[config.mk]
export PLATFORM = ihp-sg13g2
export DESIGN_NAME = fetch_stage_flat
export DESIGN_NICKNAME = d
export VERILOG_FILES = /design/src/rtl/rv32i_pkg.sv /design/src/rtl/fetch_stage_if.sv /design/src/rtl/fetch_queue.sv /design/src/rtl/fetch_stage.sv /design/src/flat_wrapper.sv
export SDC_FILE = /design/constraint.sdc
export NUM_CORES = 1
export LEC_CHECK = 0
export ABC_AREA = 1
export ABC_CLOCK_PERIOD_IN_PS = 3000
export BUFFER_PORTS_ARGS = -buffer_cell sg13g2_buf_2
export CAP_MARGIN = 40
export CORE_AREA = 24 24 191 194
export CTS_BUF_LIST = sg13g2_buf_8
export DETAILED_ROUTE_END_ITERATION = 7
export DIE_AREA = 0 0 215 218
export PLACE_DENSITY = 0.83
export SYNTH_ARGS = -nofsm -noshare
export SYNTH_HDL_FRONTEND = slang
export SYNTH_SLANG_ARGS = --single-unit
[constraint.sdc]
create_clock -name Clk -period 3 [get_ports Clk]
set_input_delay 0.6 -clock Clk [delete_from_list [all_inputs] [get_ports Clk]]
set_output_delay 0.6 -clock Clk [all_outputs]
set_load 0.01 [all_outputs]
[src/rtl/rv32i_pkg.sv]
// Shared fetch-stage types: fault codes, queue entry layout, FSM states.
// Also holds the fetch-address classifier used when pushing entries.
package rv32i_pkg;

    localparam logic [31:0] NOP_INSTR = 32'h0000_0013;

    typedef enum logic [1:0] {
        FAULT_NONE     = 2'b00,
        FAULT_MISALIGN = 2'b01,
        FAULT_RANGE    = 2'b10
    } fetch_fault_t;

    typedef struct packed {
        logic [31:0]  instr;
        logic [31:0]  pc;
        fetch_fault_t fault;
    } fetch_entry_t;

    typedef enum logic {
        ST_RUN,
        ST_HALTED
    } fetch_state_t;

    // Misalignment wins over range; range compare is unsigned.
    function automatic fetch_fault_t classify(
        input logic [31:0] pc,
        input logic [31:0] last_pc
    );
        if (pc[1:0] != 2'b00) return FAULT_MISALIGN;
        if (pc > last_pc) return FAULT_RANGE;
        return FAULT_NONE;
    endfunction

endpackage

[src/rtl/fetch_stage_if.sv]
// Fetch-stage bus: imem port, redirect input and decode handshake.
// master = fetch stage side, slave = memory/decode/branch side.
interface fetch_stage_if;

    logic [31:0] ImemAddress;
    logic [31:0] ImemInstruction;
    logic        Redirect;
    logic [31:0] RedirectPC;
    logic        IfValid;
    logic        IdReady;
    logic [31:0] IfInstruction;
    logic [31:0] IfPC;
    logic [31:0] IfPCPlus4;
    logic [1:0]  IfFault;

    modport master (
        output ImemAddress,
        input  ImemInstruction,
        input  Redirect,
        input  RedirectPC,
        output IfValid,
        input  IdReady,
        output IfInstruction,
        output IfPC,
        output IfPCPlus4,
        output IfFault
    );

    modport slave (
        input  ImemAddress,
        output ImemInstruction,
        output Redirect,
        output RedirectPC,
        input  IfValid,
        output IdReady,
        input  IfInstruction,
        input  IfPC,
        input  IfPCPlus4,
        input  IfFault
    );

endinterface

[src/rtl/fetch_queue.sv]
// Circular FIFO of fetch entries with flush; storage resets to zero.
// Flush keeps the read pointer so the head word holds its last value.
import rv32i_pkg::*;

module fetch_queue #(
    parameter int DEPTH = 2
) (
    input  logic         clk,
    input  logic         rst_n,
    input  logic         push,
    input  logic         pop,
    input  logic         flush,
    input  fetch_entry_t wdata,
    output fetch_entry_t rdata,
    output logic         full,
    output logic         empty,
    output logic [$clog2(DEPTH+1)-1:0] count
);

    localparam int AW = (DEPTH > 1) ? $clog2(DEPTH) : 1;
    localparam int CW = $clog2(DEPTH+1);

    fetch_entry_t  mem [DEPTH];
    logic [AW-1:0] wr_ptr;
    logic [AW-1:0] rd_ptr;
    logic          do_push;
    logic          do_pop;

    function automatic logic [AW-1:0] inc(input logic [AW-1:0] p);
        return (p == AW'(DEPTH-1)) ? '0 : p + AW'(1);
    endfunction

    assign full    = (count == CW'(DEPTH));
    assign empty   = (count == '0);
    assign do_pop  = pop & ~empty;
    assign do_push = push & (~full | do_pop);
    assign rdata   = mem[rd_ptr];

    // Pointer and occupancy bookkeeping; flush empties in one edge.
    always_ff @(posedge clk or negedge rst_n) begin
        if (!rst_n) begin
            wr_ptr <= '0;
            rd_ptr <= '0;
            count  <= '0;
        end else if (flush) begin
            wr_ptr <= rd_ptr;
            count  <= '0;
        end else begin
            if (do_push) wr_ptr <= inc(wr_ptr);
            if (do_pop)  rd_ptr <= inc(rd_ptr);
            if (do_push && !do_pop) count <= count + CW'(1);
            if (!do_push && do_pop) count <= count - CW'(1);
        end
    end

    // Entry storage, cleared on reset so head outputs read zero.
    always_ff @(posedge clk or negedge rst_n) begin
        if (!rst_n) begin
            for (int i = 0; i < DEPTH; i++) mem[i] <= '0;
        end else if (do_push && !flush) begin
            mem[wr_ptr] <= wdata;
        end
    end

endmodule

[src/rtl/fetch_stage.sv]
// Instruction fetch: owns FetchPC, RUN/HALTED control, fault tagging
// and the push/pop control of the fetch queue feeding decode.
import rv32i_pkg::*;

module fetch_stage #(
    parameter logic [31:0] RESET_PC    = 32'h0000_0000,
    parameter int unsigned IMEM_BYTES  = 1024,
    parameter int          QUEUE_DEPTH = 2
) (
    input logic           Clk,
    input logic           Rst_n,
    fetch_stage_if.master bus
);

    localparam logic [31:0] LAST_PC = 32'(IMEM_BYTES - 4);
    localparam int          CW      = $clog2(QUEUE_DEPTH+1);

    fetch_state_t state;
    fetch_state_t state_nx;
    logic [31:0]  fetch_pc;
    logic [31:0]  fetch_pc_nx;
    fetch_fault_t fault;
    fetch_entry_t wentry;
    fetch_entry_t head;
    logic         push;
    logic         pop;
    logic         seen;
    logic         q_full;
    logic         q_empty;
    logic [CW-1:0] q_count;

    assign fault  = classify(fetch_pc, LAST_PC);
    assign wentry = '{
        instr: (fault == FAULT_NONE) ? bus.ImemInstruction : NOP_INSTR,
        pc:    fetch_pc,
        fault: fault
    };
    assign pop    = bus.IdReady & ~q_empty;

    // Next state, next PC and push decision; redirect overrides all.
    always_comb begin
        state_nx    = state;
        fetch_pc_nx = fetch_pc;
        push        = 1'b0;
        if (bus.Redirect) begin
            state_nx    = ST_RUN;
            fetch_pc_nx = bus.RedirectPC;
        end else begin
            unique case (state)
                ST_RUN: begin
                    if (~q_full | pop) begin
                        push = 1'b1;
                        if (fault == FAULT_NONE) begin
                            fetch_pc_nx = fetch_pc + 32'd4;
                        end else begin
                            state_nx = ST_HALTED;
                        end
                    end
                end
                ST_HALTED: begin
                    state_nx = ST_HALTED;
                end
            endcase
        end
    end

    // State, PC and the "anything pushed yet" flag for IfPCPlus4.
    always_ff @(posedge Clk or negedge Rst_n) begin
        if (!Rst_n) begin
            state    <= ST_RUN;
            fetch_pc <= RESET_PC;
            seen     <= 1'b0;
        end else begin
            state    <= state_nx;
            fetch_pc <= fetch_pc_nx;
            if (push) seen <= 1'b1;
        end
    end

    fetch_queue #(
        .DEPTH (QUEUE_DEPTH)
    ) u_queue (
        .clk   (Clk),
        .rst_n (Rst_n),
        .push  (push),
        .pop   (pop),
        .flush (bus.Redirect),
        .wdata (wentry),
        .rdata (head),
        .full  (q_full),
        .empty (q_empty),
        .count (q_count)
    );

    assign bus.ImemAddress   = fetch_pc;
    assign bus.IfValid       = (q_count != '0);
    assign bus.IfInstruction = head.instr;
    assign bus.IfPC          = head.pc;
    assign bus.IfPCPlus4     = seen ? head.pc + 32'd4 : 32'd0;
    assign bus.IfFault       = head.fault;

endmodule

[src/flat_wrapper.sv]
// flat-port wrapper written by rule: the top's interface ports become plain ports
module fetch_stage_flat 
#(
    parameter logic [31:0] RESET_PC    = 32'h0000_0000,
    parameter int unsigned IMEM_BYTES  = 1024,
    parameter int          QUEUE_DEPTH = 2
)
  (Clk, Rst_n, bus_ImemAddress, bus_ImemInstruction, bus_Redirect, bus_RedirectPC, bus_IfValid, bus_IdReady, bus_IfInstruction, bus_IfPC, bus_IfPCPlus4, bus_IfFault);
  fetch_stage_if bus_i ();
  input logic Clk;
  input logic Rst_n;
  output wire logic [$bits(bus_i.ImemAddress)-1:0] bus_ImemAddress;
  input wire logic [$bits(bus_i.ImemInstruction)-1:0] bus_ImemInstruction;
  input wire logic [$bits(bus_i.Redirect)-1:0] bus_Redirect;
  input wire logic [$bits(bus_i.RedirectPC)-1:0] bus_RedirectPC;
  output wire logic [$bits(bus_i.IfValid)-1:0] bus_IfValid;
  input wire logic [$bits(bus_i.IdReady)-1:0] bus_IdReady;
  output wire logic [$bits(bus_i.IfInstruction)-1:0] bus_IfInstruction;
  output wire logic [$bits(bus_i.IfPC)-1:0] bus_IfPC;
  output wire logic [$bits(bus_i.IfPCPlus4)-1:0] bus_IfPCPlus4;
  output wire logic [$bits(bus_i.IfFault)-1:0] bus_IfFault;
  assign bus_ImemAddress = bus_i.ImemAddress;
  assign bus_i.ImemInstruction = bus_ImemInstruction;
  assign bus_i.Redirect = bus_Redirect;
  assign bus_i.RedirectPC = bus_RedirectPC;
  assign bus_IfValid = bus_i.IfValid;
  assign bus_i.IdReady = bus_IdReady;
  assign bus_IfInstruction = bus_i.IfInstruction;
  assign bus_IfPC = bus_i.IfPC;
  assign bus_IfPCPlus4 = bus_i.IfPCPlus4;
  assign bus_IfFault = bus_i.IfFault;
  fetch_stage #(.RESET_PC(RESET_PC), .IMEM_BYTES(IMEM_BYTES), .QUEUE_DEPTH(QUEUE_DEPTH)) u_core (.Clk(Clk), .Rst_n(Rst_n), .bus(bus_i));
endmodule
[After elaboration in Yosys (flattened, before gate mapping)]
Cells that the tools add are included.
Cells by class
  add/sub/neg operators: 6
  order comparisons: 4
  eq/ne operators: 2
  mux-type cells: 33
  bitwise operators: 11
  reductions and logical operators: 17
Operator list (count)
  $mux 66: 4
  $mux 32: 6
  $bwmux 132: 1
  $demux 66 s1: 1
  $add 32x3->32 const B: 2
  $gt 32x10->1 const B: 1
  $mux 2: 7
  $mux 1: 13
  $reduce_bool 2->1: 5
  $ge 2x2->1 const B: 2
  $logic_and 1x1->1: 4
  $logic_not 2->1: 2
  $not 1->1: 4
  $not 1->2: 2
  $and 1x1->1: 3
  $logic_not 1->1: 3
  $reduce_and 3->1: 1
  $reduce_bool 3->1: 1
  $add 1x1->1 const B: 2
  $add 2x1->2 const B: 1
  $eq 2x2->1 const B: 1
  $lt 2x1->1 const B: 1
  $ne 2x2->1 const B: 1
  $or 1x1->1: 2
  other kinds (3): 3
Word-level totals
  bits in registers: 170
  input bits: 68
  output and inout bits: 131
  logic and storage cells: 85

[Logic depth before layout (Yosys ltp)]
Gate-level depths: netlist (run 1).
  depth in word-level cells: 12
  mapped depth: 18
  gate-level depth less buffers: 16

[By module]
Synthesis (run 1) repeated with hierarchy kept, for this count alone.
Unflattened totals
  cell total of the unflattened synthesis: 970
  area, all modules: 15770.7 µm²
Modules (own cells, without submodules)
  fetch_queue: instances 1, cells each 604, area each 11423.5 µm², seq. area each 6662.5 µm²
  fetch_stage: instances 1, cells each 366, area each 4347.2 µm², seq. area each 1665.6 µm²

[Worst setup path after synthesis (run 1)]
No wires, ideal clock.
  kind: reg-to-output
  start: reg u_core.u_queue.rd_ptr
  end: out bus_IfPCPlus4[31]
  data arrival time: 2.170 ns
  data required time: 2.400 ns
  setup slack: 0.230 ns
  stages on the path, launching flop included: 17
  path buffers: 2
  path through: dfrbpq_1 -> buf_16 -> nand2_1 -> nand2_2 -> nand3_1 -> nor3_2 -> nand4_1 -> nor3_2 -> nand4_1 -> nor3_2 -> nand4_1 -> nor3_2 -> nand4_1 -> buf_4 -> nor3_2 -> nand4_1 -> a21oi_1
Between the ends
  longest elaborated chain between the ends: 6
Ends and longest elaborated chain
  start, declared: RTL line fetch_queue.sv:25  | logic [AW-1:0] rd_ptr;
  start signal, assigned: RTL line fetch_queue.sv:50  | if (do_pop) rd_ptr <= inc(rd_ptr);
  $not 1->2 (not written as such): RTL line fetch_queue.sv:37  | assign rdata = mem[rd_ptr];
  $mux 66 (not written as such) (3 in a row): RTL line fetch_queue.sv:37
  named net bus_IfPC[3]: RTL line flat_wrapper.sv:19  | output wire logic [$bits(bus_i.IfPC)-1:0] bus_IfPC;
  $add 32x3->32: RTL line fetch_stage.sv:99  | assign bus.IfPCPlus4 = seen ? head.pc + 32'd4 : 32'd0;
  $mux 32: RTL line fetch_stage.sv:99
  end, declared: RTL line flat_wrapper.sv:20  | output wire logic [$bits(bus_i.IfPCPlus4)-1:0] bus_IfPCPlus4;
The timed path passes the listed nets, and every way through them passes these cells. The select of a mux whose other input is x is not followed.

[Worst setup path after layout (run 1)]
  start: reg u_core.u_queue.rd_ptr
  end: out bus_IfPCPlus4[31]
Between the ends
  longest elaborated chain between the ends: 6
Ends and longest elaborated chain (RTL line)
  $not 1->2 (not written as such): fetch_queue.sv:37
  $mux 66 (not written as such) (3 in a row): fetch_queue.sv:37
  $add 32x3->32: fetch_stage.sv:99
  $mux 32: fetch_stage.sv:99
No other way between the ends. The select of a mux whose other input is x is not followed.

==> flow_summary.json, run 1 <==
{
  "status": "finished, violations left",
  "violations": "fanout limit, setup timing",
  "numCtsBuffers": 49,
  "crit_type": "flip-flop to output pin",
  "firstDrtPassIters": 5,
  "dp_slack_ps": -37.3,
  "reg2reg_to": "u_core.bus.ImemAddress[21]",
  "path_clk_slew_ps": 30,
  "grt_pass1_vias": 8056,
  "reg2reg_setup_slack_ps": 710,
  "layout_setup_ws_ps": -223,
  "slew_headroom_pct": 85.5,
  "synth-simple-area-share_pct": 21.3,
  "yosys-top-cells-area": "dfrbpq_1, o21ai_1, nor2_1",
  "synth_commonest_cells": "dfrbpq_1, inv_1, o21ai_1",
  "htree_levels": 5,
  "clk_path_buf_depth": 3,
  "period_minus_slack_ps": 3220,
  "clkLatencyLatePin_ps": 300,
  "drc": 0,
  "synth.avg_cell_area_um2": 14.9,
  "slew_violations": 0,
  "fp.dieH_um": 218,
  "worstSetupEndpoint": "bus_IfPCPlus4[31]",
  "dieWidth_um": 215,
  "routed_wirelength_um": 36400,
  "critPathRequiredTime_ps": 2400,
  "cts_tree": "built",
  "ant_nets": 0,
  "synth-seq-cells": 170,
  "clkSinkCount": 170,
  "synth_top_area_cell": "dfrbpq_1",
  "skew_ps": 7.06,
  "cellLeakagePower_nw": 672,
  "die-area_mm2": 0.0469,
  "pin_count": 199,
  "r2r_cells": 12,
  "hold_slack_ps": 286,
  "root_buffer": "buf_8",
  "finalSetupViolations": 10,
  "ys_warn_count": 1,
  "num_antenna_cells": 0,
  "p_per_area_mw_per_mm2": 434,
  "worstSetupStartpointType": "flip-flop",
  "hp-class": "flip-flop to flip-flop",
  "area_growth_pct": 23.8,
  "port-buffer-count": 198,
  "hold_viol_final": 0,
  "fp-row-count": 44,
  "arrival_ps": 2620,
  "drive_gt1_share_pct": 21.6,
  "grt_usage_pct": 10.2,
  "cp-end-kind": "output pin",
  "synth_xor_area_share_pct": 0.377,
  "max_clock_freq_mhz": 310,
  "synthCells": 1034,
  "grt_pass1_wl_um": 55000,
  "synthMuxAreaShare_pct": 0.943,
  "worstMarginPinSlew_ps": 363,
  "vdd_ir_drop_max_mv": 17.8,
  "seq_area_frac_synth_pct": 54.1,
  "nets": 1422,
  "routed_via_density": 5.94,
  "synth_top_cell_area_share_pct": 54.1,
  "period_share_pct": 107,
  "synth_nets": 1102,
  "post_synth_num_cell_types": 29,
  "start_util_pct": 55.6,
  "dpl.cell_count": 1268,
  "finalNonFillerCells": 1362,
  "dpl.hpwl_um": 28400,
  "yosys.cell_count.top_type": "dfrbpq_1",
  "vias": 8095,
  "drv_fanout": 1,
  "routedWlPerCell_um": 26.7,
  "rsz0062_at_grt": "true",
  "cp-startpoint": "u_core.u_queue.rd_ptr",
  "r2r-start": "u_core.bus.ImemAddress[30]",
  "synth_compound_area_share_pct": 13.3,
  "gp_congestion": 0.539,
  "path_max_fanout": 7,
  "dr.first_iter.drc_count": 433,
  "final_util_pct": 68.8,
  "maxCapViolCount": 0,
  "coreArea_mm2": 0.0277,
  "synth_comb_area_leader": "simple AND/OR/NAND/NOR gates",
  "antenna_found_initial": 0,
  "tns_ps": -1450,
  "grt_max_degree": 17,
  "synth_area_mm2": 0.0154,
  "tap_cells": 0,
  "overflow": 0,
  "synth_ff_type": "dfrbpq_1",
  "hold_buffers": 0
}
## worst min path at each step
stage	depth (start not counted)	slack, ps	from	endpoint
after floorplan	2	270	u_core.u_queue.mem[10]	u_core.u_queue.mem[10]
after global placement	2	280	u_core.u_queue.mem[29]	u_core.u_queue.mem[29]
after detailed placement	2	280	u_core.u_queue.mem[25]	u_core.u_queue.mem[25]
after CTS	2	290	u_core.u_queue.mem[25]	u_core.u_queue.mem[25]
after global routing	2	300	u_core.u_queue.mem[26]	u_core.u_queue.mem[26]
final	2	290	u_core.u_queue.mem[38]	u_core.u_queue.mem[38]
## routing by layer
layer / vias up / routed length (um) / global-route usage [%]
Metal1: 4106 / - / -
Metal4: 3 / 1930 / 0.559
Metal2: 3709 / 18600 / 25.2
Metal3: 277 / 15900 / 16.0
Metal5: - / 36 / 0
## report_power, final
| group | switching (W) | internal [W] |
|---|---|---|
| Combinational | 0.00147 | 0.00102 |
| Sequential | 0.000192 | 0.00372 |
| Clock | 0.000671 | 0.00120 |
## kinds of logic after synthesis
group	count (synthesis)
simple gates	392
xor+xnor	4
flops	170
buf+inv	237
compound gates	223
mux	8
## state kept, by name, summed over array words and instances, names as in the netlist
signal                  count
u_core.u_queue.rd_ptr       1
u_core.u_queue.mem        132
u_core.u_queue.count        2
u_core.seen                 1
u_core.bus.ImemAddress     32
u_core.state                1
u_core.u_queue.wr_ptr       1
## layout by cell type (no fill, tap or decap), types with 2 or more instances in the layout
| cell | count |
|---|---|
| buf_2 | 206 |
| nor2_1 | 115 |
| nor2_2 | 7 |
| o21ai_1 | 139 |
| nor2b_1 | 2 |
| nand4_1 | 9 |
| a22oi_1 | 3 |
| a221oi_1 | 3 |
| nand3_1 | 66 |
| nor3_2 | 9 |
| nor4_2 | 2 |
| dfrbpq_1 | 169 |
| inv_1 | 151 |
| a21oi_1 | 76 |
| buf_8 | 55 |
| buf_1 | 149 |
| nand2_1 | 87 |
| nand2_2 | 9 |
| nor4_1 | 2 |
| inv_2 | 2 |
| xnor2_1 | 3 |
| nor3_1 | 39 |
| mux2_1 | 8 |
| nand2b_1 | 42 |
## worst max-delay path, stage by stage, from the launching register on
cell and delay [ps]:
dfrbpq_2 220, buf_2 140, buf_1 140, mux2_1 150
nand4_1 180, nor3_2 120, nand4_1 180, nor3_2 160
nand4_1 170, nor3_2 130, nand4_1 140, buf_4 120
nor3_2 120, nand3_1 120, nand2_1 70, a21oi_2 70
buf_2 100
## metrics by stage
step / instance area (um2) / power, W
floorplan: 15400 / 0.00522
global placement: 17400 / 0.00620
detailed placement: 17400 / 0.00628
CTS: 19000 / 0.00826
global route: 19100 / 0.00867
finish: 19100 / 0.00828
## final cells by class
cell class / count / area [um2]
fill: 1291 / 8650
sequential: 170 / 8330
clock buffer: 49 / 1160
clock inverter: 10 / 54.4
inverter: 144 / 816
multi-input combinational: 627 / 5590
timing repair buffer: 362 / 3110
## timing repair
action | in CTS | in global routing
endpoints found under the setup margin | 9 | 17
gates resized for setup | 12 | 19
setup buffers | 44 | 8
pin swaps | 13 | 17
Power figures use the tool's default switching activity.
==> run 2, diff against run 1 <==
Settings changed: CORE_AREA 24 24 191 194 to 24 24 193 196, DIE_AREA 0 0 215 218 to 0 0 217 220, PLACE_DENSITY 0.83 to 0.81.
==> flow_summary.json, run 2 (synthesized netlist as in run 1, its figures left out) <==
{
  "status": "finished, violations left",
  "violations": "fanout limit, setup timing",
  "num_antenna_cells": 0,
  "crit_type": "flip-flop to output pin",
  "slew_violations": 0,
  "nets": 1410,
  "r2r-start": "u_core.bus.ImemAddress[30]",
  "fp-row-count": 44,
  "clkSinkCount": 170,
  "routed_wirelength_um": 35600,
  "overflow": 0,
  "drv_fanout": 1,
  "wl_metal4_um": 1130,
  "finalSetupViolations": 7,
  "fin_area_mm2": 0.0189,
  "multi_input_area_mm2": 0.00558,
  "cp_slowest_stage_delay_ps": 190,
  "period_share_pct": 107,
  "worstPathCellList": "buf_8, nand2_1, nand2_2, nand3_1, nor3_2, nand4_1, nor3_2, nand4_1, nor3_2, nand4_1, nor3_2, nand4_1, buf_2, buf_1, nor2_1, o21ai_1, nor2_1, buf_2",
  "grt_pass1_wl_um": 53800,
  "ant_nets": 0,
  "hold_path_depth": 2,
  "cp-end-kind": "output pin",
  "final_common_cell": "buf_2",
  "clk_path_buf_depth": 3,
  "grt_usage_pct": 9.81,
  "final_cell_mix": "buf_2, dfrbpq_1, inv_1",
  "grt_pass1_vias": 7878,
  "antenna_found_initial": 0,
  "grt_max_degree": 17,
  "dr.first_iter.drc_count": 391,
  "regMostFlops": "u_core.u_queue.mem",
  "tap_cells": 0,
  "r2r_cells": 13,
  "gp_congestion": 0.552,
  "die-area_mm2": 0.0477,
  "layout_setup_ws_ps": -198,
  "arrival_ps": 2600,
  "dieWidth_um": 217,
  "clkLatencyLatePin_ps": 310,
  "port-buffer-count": 198,
  "cellLeakagePower_nw": 702,
  "hp-start": "u_core.u_queue.mem[28]",
  "finalNonFillerCells": 1350,
  "wl_metal3_um": 15700,
  "hold_slack_ps": 284,
  "dpl.cell_count": 1270,
  "tns_ps": -1010,
  "dpl.hpwl_um": 28100,
  "post_dp_cell_area_mm2": 0.0174,
  "pin_count": 199,
  "maxCapViolCount": 0,
  "reg2reg_to": "u_core.u_queue.mem[107]",
  "slew_headroom_pct": 87.8,
  "drc": 0,
  "vias": 7855,
  "worstSetupStartpointType": "flip-flop",
  "max_clock_freq_mhz": 313,
  "skew_ps": 8.54,
  "total_power_w": 0.00821,
  "routed_via_density": 5.82,
  "fp.dieH_um": 220,
  "seq_area_mm2": 0.00833,
  "coreArea_mm2": 0.0281,
  "top_layer": "Metal4",
  "vdd_ir_drop_max_mv": 5.69,
  "critPathRequiredTime_ps": 2400,
  "htree_levels": 5,
  "numCtsBuffers": 49,
  "slowest_stage": "dfrbpq_2",
  "path_clk_slew_ps": 30,
  "routedWlPerCell_um": 26.3,
  "rsz0062_at_grt": "true",
  "firstDrtPassIters": 6,
  "crit_buf_inv": 4,
  "start_util_pct": 54.8,
  "critical-path-top-delay-family": "simple AND/OR/NAND/NOR gates",
  "hp-class": "flip-flop to flip-flop",
  "path_max_fanout": 7,
  "reg2reg_setup_slack_ps": 680,
  "worstMarginPinSlew_ps": 306,
  "area_growth_pct": 22.6,
  "period_minus_slack_ps": 3200,
  "drive_gt1_share_pct": 20.9,
  "cts_tree": "built",
  "hold_viol_final": 0,
  "wirelength_metal2_um": 18700,
  "root_buffer": "buf_8",
  "p_per_area_mw_per_mm2": 435,
  "largest_reg_flops": 132,
  "fill_cells": 1368,
  "holdPathEnd": "u_core.u_queue.mem[28]"
}
[run 2: cell types whose count changed in the layout (fill, tap and decap cells not counted), moves of 2 or more]
cell	previous run	this run
buf_1	149	143
buf_8	55	50
inv_1	151	153
inv_2	2	0
nor2_1	115	117
nor2_2	7	5
[run 2: repair_timing]
item / in CTS / in global routing
setup buffers: 33 / 4
resized for setup: 4 / 12
hold buffers: 0 / 0
setup endpoints to repair: 8 / 17
pin swaps: 2 / 3
[run 2: area by class of cell]
type                       instances  share of cell area, %
clock buffer                      49                   6.13
clock inverter                    10                  0.289
inverter                         144                   4.31
multi-input combinational        627                   29.6
sequential                       170                   44.2
timing repair buffer             350                   15.6
[run 2: worst min-delay path: cells and delay by family, from the launching register on]
family	cells	cell delay [ps]
simple gates	1	40
compound gates	1	40
flops	1	170
[run 2: where the power goes]
| group | internal [W] | switching [W] | total (W) |
|---|---|---|---|
| sequential | 0.00372 | 0.000186 | 0.00390 |
| clock | 0.00120 | 0.000665 | 0.00187 |
| combinational | 0.000988 | 0.00145 | 0.00244 |
| total | 0.00591 | 0.00230 | 0.00821 |
[run 2: routing by layer]
layer   GRT usage [%]  vias to the layer above
Metal5              0                        -
Metal4         0.0927                        0
Metal3           15.4                      194
Metal2           24.9                     3568
Metal1              -                     4093
[run 2: worst max-delay path by stage]
stage	start	end	depth (start not counted)
2_1_floorplan	u_core.u_queue.rd_ptr	bus_IfPCPlus4[31]	16
3_3_place_gp	u_core.u_queue.rd_ptr	bus_IfPCPlus4[31]	17
3_5_place_dp	u_core.u_queue.rd_ptr	bus_IfPCPlus4[31]	18
4_1_cts	u_core.u_queue.rd_ptr	bus_IfPCPlus4[30]	18
5_1_grt	u_core.u_queue.rd_ptr	bus_IfPCPlus4[27]	19
6_report	u_core.u_queue.rd_ptr	bus_IfPCPlus4[27]	18
[run 2: through the flow]
step | setup slack [ps] | util [%]
2_1_floorplan | 230 | -
5_1_grt | -426 | 67.1
3_3_place_gp | 201 | 62.1
6_report | -198 | 67.1
4_1_cts | -140 | 67.3
3_5_place_dp | 134 | 62.1
